[src/rtl/pipeline_hazard_ctrl.sv]
// ============================================================================
// pipeline_hazard_ctrl : stall/flush sequencer for the 5-stage RV32 pipeline.
// Optional performance counters: define PIPE_PERF_CTR_EN.   Rev 1.0
// ============================================================================
`default_nettype none

module pipeline_hazard_ctrl #(
   parameter int REG_ADDR_W = 5
`ifdef PIPE_PERF_CTR_EN
   ,
   parameter int CNT_W      = 32
`endif
) (
   input  logic                  clk,
   input  logic                  reset,
   input  logic [REG_ADDR_W-1:0] id_rs1,
   input  logic [REG_ADDR_W-1:0] id_rs2,
   input  logic                  id_use_rs1,
   input  logic                  id_use_rs2,
   input  logic [REG_ADDR_W-1:0] ex_rd,
   input  logic                  ex_mem_read,
   input  logic                  ex_branch_taken,
   input  logic                  imem_ready,
   input  logic                  dmem_busy,
   output logic                  pc_write,
   output logic                  pc_sel_redirect,
   output logic                  ifid_write,
   output logic                  ifid_flush,
   output logic                  idex_write,
   output logic                  idex_flush,
   output logic                  exmem_write,
   output logic [1:0]            ctrl_state
`ifdef PIPE_PERF_CTR_EN
   ,
   output logic [CNT_W-1:0]      stall_cycles,
   output logic [CNT_W-1:0]      flush_events
`endif
);

   typedef enum logic [1:0] {
      RUN        = 2'd0,
      FETCH_WAIT = 2'd1,
      REDIRECT   = 2'd2,
      MEM_WAIT   = 2'd3
   } state_t;

   state_t r_state;
   state_t w_next;
   logic   w_load_use;

   assign w_load_use = ex_mem_read && (ex_rd != '0) &&
                       ((id_use_rs1 && (id_rs1 == ex_rd)) ||
                        (id_use_rs2 && (id_rs2 == ex_rd)));

   assign ctrl_state = r_state;

   always_comb begin
      pc_write        = 1'b1;
      pc_sel_redirect = 1'b0;
      ifid_write      = 1'b1;
      ifid_flush      = 1'b0;
      idex_write      = 1'b1;
      idex_flush      = 1'b0;
      exmem_write     = 1'b1;
      w_next          = RUN;

      if (!reset) begin
         pc_write    = 1'b0;
         ifid_write  = 1'b0;
         idex_write  = 1'b0;
         exmem_write = 1'b0;
         ifid_flush  = 1'b1;
         idex_flush  = 1'b1;
         w_next      = RUN;
      end else if (dmem_busy) begin
         pc_write    = 1'b0;
         ifid_write  = 1'b0;
         idex_write  = 1'b0;
         exmem_write = 1'b0;
         w_next      = MEM_WAIT;
      end else if (r_state == REDIRECT) begin
         // EX holds a bubble here, so branch and load-use cannot be live
         pc_write   = 1'b0;
         ifid_flush = 1'b1;
         w_next     = imem_ready ? RUN : REDIRECT;
      end else if (ex_branch_taken) begin
         pc_sel_redirect = 1'b1;
         ifid_flush      = 1'b1;
         idex_flush      = 1'b1;
         w_next          = imem_ready ? RUN : REDIRECT;
      end else if (w_load_use) begin
         pc_write   = 1'b0;
         ifid_write = 1'b0;
         idex_flush = 1'b1;
         w_next     = RUN;
      end else if (!imem_ready) begin
         pc_write   = 1'b0;
         ifid_flush = 1'b1;
         w_next     = FETCH_WAIT;
      end
   end

   always_ff @(posedge clk) begin
      if (!reset) begin
         r_state <= RUN;
      end else begin
         r_state <= w_next;
      end
   end

`ifdef PIPE_PERF_CTR_EN
   always_ff @(posedge clk) begin
      if (!reset) begin
         stall_cycles <= '0;
         flush_events <= '0;
      end else begin
         if (!pc_write && (stall_cycles != '1)) begin
            stall_cycles <= stall_cycles + 1'b1;
         end
         if (pc_sel_redirect && (flush_events != '1)) begin
            flush_events <= flush_events + 1'b1;
         end
      end
   end
`endif

endmodule

`default_nettype wire

[config.mk]
export PLATFORM = asap7
export DESIGN_NAME = pipeline_hazard_ctrl
export DESIGN_NICKNAME = d
export VERILOG_FILES = /design/src/rtl/pipeline_hazard_ctrl.sv
export SDC_FILE = /design/constraint.sdc
export NUM_CORES = 1
export LEC_CHECK = 0
export BUFFER_PORTS_ARGS = -buffer_cell BUFx4_ASAP7_75t_R
export CAP_MARGIN = 5
export CORE_AREA = 3 3 7.1 7.3
export CORNER = TC
export DETAILED_ROUTE_END_ITERATION = 8
export DIE_AREA = 0 0 10.1 10.3
export PLACE_DENSITY_LB_ADDON = 0.15
export SLEW_MARGIN = 20
export SYNTH_ARGS = -nofsm -noshare
export SYNTH_HDL_FRONTEND = slang
export SYNTH_SLANG_ARGS = --single-unit
export TNS_END_PERCENT = 50
[constraint.sdc]
# times in ps, capacitances in fF
create_clock -name clk -period 228 [get_ports clk]
set_clock_uncertainty 15 [all_clocks]
set_input_delay 11.4 -clock clk [delete_from_list [all_inputs] [get_ports clk]]
set_output_delay 11.4 -clock clk [all_outputs]
set_load 0.5 [all_outputs]
==> results.md, run 1 <==
* Status: finished with violations
* Violated checks: negative setup slack
* Hold_buf cts at 0
* Power density cells at around 7100 mW/mm2
* CTS tree: done
* Crit-path max cell delay at 55 ps
* Synth Instances at 46
* Hold Path Cell Cnt at 2
* I/O Pins at 32
* Cell total after placement at roughly 110
* Routed length per instance at 1.80 um
* Share of cells above drive strength 1 at 75.3%
* Worst Setup End Kind: output pin
* Post-layout util at 61.1%
* Multi-input logic area at 4.67 um2
* Final Instance Count excl. Fillers at around 110
* Crit-path max FO at 4
* First-pass GRT wire length at 287 um
* NetSw at 0.0000187 W
* DR WL M3 at 56 um
* Flops & latches, synth at 2
* Htree depth at 1
* Die height at 10.3 um
* Ys async rst share at 0%
* Core area at 16.4 um2
* Reg2Reg Setup Slack at ~47 ps
* Leakage at 9.08 nW
* Sequential fraction of design power at 16.9%
* Post-synth cell types at 19
* Final routed DRC violation total at 0
* Detailed-route vias per instance at 5.14
* Slew Viols, Final at 0
* Worst-Margin Slew at 33.7 ps
* Reg2reg path depth at 5
* Die X at 10.1 um
* Reg2reg end: ctrl_state[0]
* Setup CP Type: reg -> out
* RSZ-0062 raised after global routing: true
* CP Launch Type: flip-flop
* Worst path slowest cell: DFFHQNx1
* TNS Setup at -17.0 ps
* Comb pwr share at 57.2%
* Max-Cap Viols at 0
* Worst-Skew Late Latency at approximately 33 ps
* Reg clk slew, reported paths at 7 ps
* # nets final at 106
* Fin crit share at 103%
* Hold EP: ctrl_state[1]
* Largest register FFs at 2
* Yosys Warn Count at 1
* CP arrival at 209 ps
* Input/output buffers at 31
* Max Fclk at around 4300 MHz
* Gr usage total at 2.30%
* Placer Congestion at 0.492
* # rows at 15
* Die area at roughly 100 um2
* DPL Wire Length at 191 um
* Proportion of power drawn by the clock network at 25.9%
* Peak supply drop at 0.00172 V
* First-pass DRT Iterations at 4
* Total CTS buffers at 3
* Final global-route overflow total at 0
* Pin count of the biggest net entering global routing at 9
* Starting density of the core at 33.4%
* HP Start: reset
* Sw frac at between 20% and 30%
* Post-layout min period at 235 ps
* Sequential share of the synthesized area at 10.6%
* Register area at 0.583 um2
* Worst hold path type: in -> reg
* Clock sink total at 2
* Ant diodes at 0
* Detailed Route WL at about 200 um
* FF-to-FF Start: ctrl_state[1]
* Final Hold Viols at 0
* Fill count at 94
* Syn avg cell area at 0.119 um2
* Mapped Area at 5.48 um2
* DRT M2 WL at about 48 um
* Cell Int Power at between 0.00005 and 0.00006 W
* Vias in the first global route at 611
* Setup slack after layout at -7.27 ps
* Setup Viol. Count Final at 3
* Critical Path RT at around 200 ps
* Root buffer cell: BUFx2
* Area growth, synth to finish at 82.7%
* Remaining antenna violation count at 0
* M4 wire len at 52 um
* Critical path cell sequence: INVx1, OA211x2, AND3x1, AO221x2, BUFx6f
* Top FF cell, synth: DFFHQNx1
* CTS Buffer Depth at 2
* Synth Net Count at 69
* Slew HR at 89.5%
* DRT iter0 DRCs at 5
* Vias at 571
-- what timing repair did --
| item | CTS | global route |
|---|---|---|
| pin swaps | 5 | 1 |
| setup buffers | 2 | 0 |
| endpoints found under the setup margin | 4 | 4 |
| resized for setup | 6 | 1 |
-- cells in the final DEF, fill, tap and decap left out --
cell / Yosys / routed
AND2x2: 5 / 5
AND3x1: 2 / 2
AND4x1: 3 / 3
AO21x1: 2 / 2
AO221x2: 2 / 2
AO32x1: 1 / 1
AOI21x1: 1 / 1
AOI22x1: 1 / 1
BUFx2: 1 / 3
BUFx3: 0 / 2
BUFx4: 0 / 28
BUFx4f: 0 / 1
BUFx6f: 0 / 2
DFFHQNx1: 2 / 2
INVx1: 5 / 4
INVx2: 0 / 1
NAND2x1: 2 / 2
OA211x2: 1 / 1
OA21x2: 3 / 3
OA222x2: 1 / 1
OR2x4: 2 / 1
OR2x6: 0 / 1
OR3x1: 1 / 1
OR5x1: 1 / 1
XNOR2x2: 10 / 10
-- per-stage QoR --
stage,setup slack (ps),instance area (um2),hold WS (ps),power (W)
final,-7.27,10.0,1.72,0.0000711
after global routing,-13.9,10.0,1.23,0.0000745
after CTS,-7.71,9.99,1.22,0.0000714
after detailed placement,14.8,9.45,35.5,0.0000508
after global placement,15.6,9.45,35.5,0.0000507
after floorplan,48.3,5.48,3.42,0.0000314
-- worst max-delay path: cells and delay by family, from the launching register on --
family / cells / cell delay, ps
simple gates: 1 / 18
compound gates: 2 / 71
flops: 1 / 55
buf+inv: 2 / 31
-- kinds of logic (layout without fill, tap and decap cells) --
family          after synthesis  after routing  share of synthesized area, %
compound gates               12             12                          26.9
xor+xnor                     10             10                          29.3
buf+inv                       6             41                          5.32
flops                         2              2                          10.6
simple gates                 16             16                          27.9
-- layer usage --
metal	GRT usage [%]	share of wire, %	up-vias
M3	2.61	28	45
M6	0	0	0
M1	-	-	237
M2	2.94	24	268
M5	3.04	21	0
M7	0	0	-
M4	3.50	26	21
-- how the worst max path moves through the flow --
stage	from	endpoint	slack [ps]	cells after the start
3_5_place_dp	ex_rd[2]	ifid_flush	15	6
5_1_grt	ctrl_state[0]	idex_flush	-14	5
3_3_place_gp	ex_rd[2]	ifid_flush	16	6
2_1_floorplan	ctrl_state[0]	idex_flush	48	4
4_1_cts	ctrl_state[0]	idex_flush	-8	5
6_report	ctrl_state[0]	idex_flush	-7	5
-- synth_stat cells (all sizes together), types with 2 or more instances --
| master | n | area [um2] |
|---|---|---|
| XNOR2 | 10 | 1.60 |
| AND2 | 5 | 0.437 |
| INV | 5 | 0.219 |
| AND4 | 3 | 0.306 |
| OA21 | 3 | 0.306 |
| AND3 | 2 | 0.175 |
| AO21 | 2 | 0.175 |
| AO221 | 2 | 0.321 |
| DFFHQN | 2 | 0.583 |
| NAND2 | 2 | 0.175 |
| OR2 | 2 | 0.233 |
-- final cells by class --
type                       instances  area share (%)
timing repair buffer              33            34.4
inverter                           5            2.33
tap                               30            8.73
multi-input combinational         38            46.6
clock buffer                       3            2.18
sequential                         2            5.82
-- power by group through the flow --
stage / clock network, W / registers (W) / logic, W
4_1_cts: 0.0000185 / 0.0000120 / 0.0000409
2_1_floorplan: 0 / 0.0000121 / 0.0000194
5_1_grt: 0.0000200 / 0.0000121 / 0.0000424
6_report: 0.0000185 / 0.0000120 / 0.0000407
3_3_place_gp: 0 / 0.0000121 / 0.0000385
3_5_place_dp: 0 / 0.0000121 / 0.0000387
No activity file was read; power rests on OpenSTA's default activity.
==> inputs of run 2 (changes only) <==
--- a/config.mk
+++ b/config.mk
@@ -5,6 +5,7 @@
 export SDC_FILE = /design/constraint.sdc
 export NUM_CORES = 1
 export LEC_CHECK = 0
+export ABC_CLOCK_PERIOD_IN_PS = 228
 export BUFFER_PORTS_ARGS = -buffer_cell BUFx4_ASAP7_75t_R
 export CAP_MARGIN = 5
 export CORE_AREA = 3 3 7.1 7.3
@@ -12,8 +13,8 @@
 export DETAILED_ROUTE_END_ITERATION = 8
 export DIE_AREA = 0 0 10.1 10.3
 export PLACE_DENSITY_LB_ADDON = 0.15
+export REMOVE_ABC_BUFFERS = 1
 export SLEW_MARGIN = 20
 export SYNTH_ARGS = -nofsm -noshare
 export SYNTH_HDL_FRONTEND = slang
 export SYNTH_SLANG_ARGS = --single-unit
-export TNS_END_PERCENT = 50
==> run 2 against run 1 <==
The flow still finishes with violations (negative setup slack). Worst setup slack gained 0.067 ps. Cell count is the same. Count of clock-buffer cells in the layout is the same. Sequential share of layout area is the same. Combinational power is essentially flat. Flip-flop and latch count is the same. Non-clock buffer count is the same. Wire length shrank 1.0%. Register-to-register slack is essentially flat. Fmax is essentially flat. Global-route usage is the same. Critical endpoint unchanged. Largest cell class unchanged.
==> results.md, run 2 (synthesis gave the netlist of run 1 again) <==
* DR WL M3 at 64 um
* Sw frac at 26.3%
* First-pass GRT wire length at 292 um
* Slew Viols, Final at 0
* Sequential fraction of design power at between 10% and 20%
* Worst path slowest cell: DFFHQNx1
* DRT M2 WL at approximately 49 um
* Vias at 549
* Peak supply drop at 0.00164 V
* DRT iter0 DRCs at 15
* Starting density of the core at 33.4%
* NetSw at approximately 0.000019 W
* Worst hold path type: in -> reg
* Status: finished with violations
* Worst-Margin Slew at 32.6 ps
* # rows at 15
* First-pass DRT Iterations at 4
* Setup Viol. Count Final at 3
* Area growth, synth to finish at 82.7%
* Worst Setup End Kind: output pin
* CP arrival at approximately 210 ps
* Comb pwr share at 57.2%
* Worst-Skew Late Latency at roughly 32 ps
* I/O Pins at 32
* Hold Path Cell Cnt at 2
* Ant diodes at 0
* Hold EP: ctrl_state[1]
* Reg2Reg Setup Slack at roughly 46 ps
* DR top layer: M5
* CTS tree: done
* Final Instance Count excl. Fillers at ~110
* Die area at roughly 100 um2
* Critical Path RT at 202 ps
* Remaining antenna violation count at 0
* Post-layout util at about three fifths
* Final global-route overflow total at 0
* Power density cells at a little over 7000 mW/mm2
* Vias in the first global route at 612
* HP Start: reset
* Largest register FFs at 2
* CTS Buffer Depth at 2
* Clock sink total at 2
* Reg2reg path depth at 5
* Final Hold Viols at 0
* Setup slack after layout at -7.21 ps
* Fin crit share at 103%
* Htree depth at 1
* Commonest non-fill, non-tap cell in the layout: BUFx4
* Post-layout min period at 235 ps
* Die height at 10.3 um
* Detailed Route WL at 198 um
* # nets final at 106
* RSZ-0062 raised after global routing: true
* Reg clk slew, reported paths at between 7 and 8 ps
* Gr usage total at 2.30%
* Proportion of power drawn by the clock network at about a quarter
* Detailed-route vias per instance at 4.95
* Cell Int Power at 0.0000524 W
* Share of cells above drive strength 1 at 75.3%
* Core area at 16.4 um2
* Total CTS buffers at 3
* Critical path cell sequence: INVx1, OA211x2, AND3x1, AO221x2, BUFx6f
* Root buffer cell: BUFx2
* TNS Setup at -16.5 ps
* Crit-path max cell delay at approximately 55 ps
* FF-to-FF Start: ctrl_state[1]
* Violated checks: negative setup slack
* M4 wire len at 54 um
* Routed length per instance at 1.78 um
* Input/output buffers at 31
* Crit path buf inv count at 2
* Max-Cap Viols at 0
* Pin count of the biggest net entering global routing at 9
* Die X at 10.1 um
* Reg2reg end: ctrl_state[0]
* Most frequent cells in the layout: 28 x BUFx4, 10 x XNOR2x2, 5 x AND2x2, 4 x INVx1
* Max Fclk at 4250 MHz
* DPL Wire Length at 190 um
* Slew HR at 89.8%
* Setup CP Type: reg -> out
* CP top delay family: compound AO/OA/AOI/OAI gates
* Final routed DRC violation total at 0
* CP Launch Type: flip-flop
* Crit-path max FO at 4
* Cell total after placement at 106
* Leakage at about 9.1 nW
* Placer Congestion at between 0.4 and 0.5
==> run 2: power groups by stage <==
stage / registers [W] / clock network [W] / logic, W
floorplan: 0.0000121 / 0 / 0.0000191
global placement: 0.0000121 / 0 / 0.0000385
detailed placement: 0.0000121 / 0 / 0.0000387
CTS: 0.0000120 / 0.0000187 / 0.0000409
global route: 0.0000121 / 0.0000199 / 0.0000426
finish: 0.0000120 / 0.0000184 / 0.0000407
==> run 2: final cells by class <==
class / count / area, um2
inverters: 5 / 0.233
clock buffers: 3 / 0.219
fillers: 93 / 6.39
flip-flops and latches: 2 / 0.583
well taps: 30 / 0.875
repair buffers: 33 / 3.44
multi-input cells: 38 / 4.67
==> run 2: repair_timing <==
action,4_1_cts,5_1_grt
gates cloned,0,0
pin swaps,5,0
setup buffers,2,0
setup endpoints to repair,4,4
hold buffers,0,0
resized for setup,6,1
==> run 2: per-stage QoR <==
stage / instance area, um2 / total power (W) / setup slack [ps] / hold WS [ps]
global route: 10.0 / 0.0000746 / -14.3 / 1.52
global placement: 9.45 / 0.0000507 / 15.8 / 35.8
CTS: 9.99 / 0.0000716 / -7.89 / 1.34
detailed placement: 9.45 / 0.0000508 / 14.6 / 35.9
floorplan: 5.41 / 0.0000312 / 48.3 / 3.42
finish: 10.0 / 0.0000711 / -7.21 / 2.19
==> run 2: worst max-delay path by stage <==
stage / from / endpoint / cells after the start
floorplan: ctrl_state[0] / idex_flush / 4
global placement: ex_rd[2] / ifid_flush / 6
detailed placement: ex_rd[2] / ifid_flush / 6
CTS: ctrl_state[0] / idex_flush / 5
global route: ctrl_state[0] / idex_flush / 5
finish: ctrl_state[0] / idex_flush / 5
==> run 2: routing by layer <==
layer  GRT usage (%)  vias to the layer above
M4              3.69                       14
M3              2.78                       36
M5              2.39                        0
M7                 0                        -
M1                 -                      237
M2              3.14                      262
M6                 0                        0
==> run 2: worst reg2reg max path, stage by stage, from the launching register on <==
cell and delay [ps]:
DFFHQNx1 55, INVx2 11, BUFx3 20, AOI21x1 13
AND3x1 25, AO221x2 28
==> inputs of run 3 (changes only) <==
--- a/config.mk
+++ b/config.mk
@@ -8,10 +8,10 @@
 export ABC_CLOCK_PERIOD_IN_PS = 228
 export BUFFER_PORTS_ARGS = -buffer_cell BUFx4_ASAP7_75t_R
 export CAP_MARGIN = 5
-export CORE_AREA = 3 3 7.1 7.3
+export CORE_AREA = 1 1 5.1 5.3
 export CORNER = TC
 export DETAILED_ROUTE_END_ITERATION = 8
-export DIE_AREA = 0 0 10.1 10.3
+export DIE_AREA = 0 0 6.1 6.3
 export PLACE_DENSITY_LB_ADDON = 0.15
 export REMOVE_ABC_BUFFERS = 1
 export SLEW_MARGIN = 20
==> run 3 against run 2 <==
The flow still finishes with violations (negative setup slack). First-iteration DRC count fell by 27%. Fmax fell by 0.23%. Design area did not move. Clock power barely moved. Die area fell by 63%. Core utilization did not move. Worst setup slack got worse by 0.54 ps. Hold slack got worse by 0.54 ps.
==> results.md, run 3 (synthesis gave the netlist of run 1 again) <==
* Status: finished with violations
* Violated checks: negative setup slack
* Core area at 16.4 um2
* Remaining antenna violation count at 0
* Hold EP: ctrl_state[1]
* Reg clk slew, reported paths at 7 ps
* FF-to-FF Start: ctrl_state[1]
* DPL Wire Length at between 100 and 150 um
* Reg2reg end: ctrl_state[0]
* Reg2reg path depth at 5
* CTS tree: done
* Crit-path max FO at 4
* Reg2Reg Setup Slack at 46 ps
* Pwr Total at between 0.00007 and 0.00008 W
* Routed length per instance at 1.22 um
* Ant diodes at 0
* Max Fclk at 4240 MHz
* Fin crit share at 103%
* Worst-Skew Late Latency at ~32 ps
* Slew Viols, Final at 0
* Die area at 38.4 um2
* Input/output buffers at 31
* Detailed-route vias per instance at 5.13
* Slew HR at between 80 and 90%
* DRT M2 WL at slightly above 40 um
* Leakage at 9.08 nW
* Htree depth at 1
* CTS Buffer Depth at 2
* Critical Path RT at 202 ps
* Area growth, synth to finish at 82.7%
* CP Launch Type: flip-flop
* Register area at 0.583 um2
* Hold_buf cts at 0
* HP Start: reset
* First-pass DRT Iterations at 4
* Hold Path Cell Cnt at 2
* Most frequent cells in the layout: 28 x BUFx4, 10 x XNOR2x2, 5 x AND2x2, 4 x INVx1
* Final global-route overflow total at 0
* Final Hold Viols at 0
* Starting density of the core at 33.4%
* DRT iter0 DRCs at 11
* Worst hold path type: in -> reg
* Pin count of the biggest net entering global routing at 9
* Setup CP Type: reg -> out
* DR WL M3 at 59 um
* # nets final at 106
* Worst-Margin Slew at about 34 ps
* Setup slack after layout at -7.75 ps
* Max-Cap Viols at 0
* Design Area, Final at 10.0 um2
* Clock sink total at 2
* Post-layout min period at 236 ps
* Area after DPL at 9.45 um2
* Worst Hold Slack at 1.65 ps
* Die X at 6.10 um
* CP arrival at 209 ps
* Total CTS buffers at 3
* Peak supply drop at ~0.0015 V
* Placer Congestion at between 0.4 and 0.5
* M4 wire len at between 15 and 20 um
* Multi-input logic area at ~4.7 um2
* Gr usage total at 4.54%
* # rows at 15
* Root buffer cell: BUFx2
* Die height at ~6.3 um
* Vias in the first global route at approximately 610
* RSZ-0062 raised after global routing: true
* Fill count at 99
* Largest register FFs at 2
* Power density cells at just over 7000 mW/mm2
* First-pass GRT wire length at 224 um
* Commonest non-fill, non-tap cell in the layout: BUFx4
* Worst Setup End Kind: output pin
* DP Worst Slack at 15.9 ps
* Final routed DRC violation total at 0
* Setup Viol. Count Final at 3
* Detailed Route WL at 135 um
* Share of cells above drive strength 1 at 75.3%
* I/O Pins at 32
* Vias at 569
## run 3: worst max-delay path by stage
stage	from	end	slack, ps	cells after the start
2_1_floorplan	ctrl_state[0]	idex_flush	48	4
3_3_place_gp	ex_rd[2]	ifid_flush	16	6
3_5_place_dp	ex_rd[2]	ifid_flush	16	6
4_1_cts	ctrl_state[0]	idex_flush	-7	5
5_1_grt	ctrl_state[0]	idex_flush	-15	5
6_report	ctrl_state[0]	idex_flush	-8	5
## run 3: per-layer routing
metal,track usage [%],part of all wire [%],vias to the layer above
M1,-,-,237
M2,7.75,30,271
M3,8.30,44,41
M4,2.75,13,20
M5,3.70,12,0
M6,0,0,0
M7,0,0,-
## run 3: per-stage QoR
| stage | std cells | utilization [%] | TNS (ps) |
|---|---|---|---|
| 6_report | 111 | 61.1 | -15.8 |
| 5_1_grt | 111 | 61.1 | -36.9 |
| 4_1_cts | 111 | 60.9 | -13.1 |
| 3_5_place_dp | 106 | 57.6 | 0 |
| 3_3_place_gp | 106 | 57.6 | 0 |
| 2_1_floorplan | 45 | - | 0 |
## run 3: cell type report
type / count / area share, %
Clock buffer: 3 / 2.18
Inverter: 5 / 2.33
Multi-Input combinational cell: 38 / 46.6
Sequential cell: 2 / 5.82
Tap cell: 30 / 8.73
Timing Repair Buffer: 33 / 34.4
## run 3: report_power, final
part	leakage (nW)	switching, W	internal (W)
clock	0.205	0.00000528	0.0000131
combinational	8.42	0.0000126	0.0000279
sequential	0.459	0.000000647	0.0000114
## run 3: critical path, stage by stage (launching register included)
cell and delay, ps:
DFFHQNx1 56, INVx1 14, OA211x2 37, AND3x1 18, AO221x2 34, BUFx6f 17
## run 3: timing repair
action	4_1_cts	5_1_grt
setup endpoints to repair	4	4
gates resized for setup	6	1
pin swaps	5	0
setup buffers	2	0
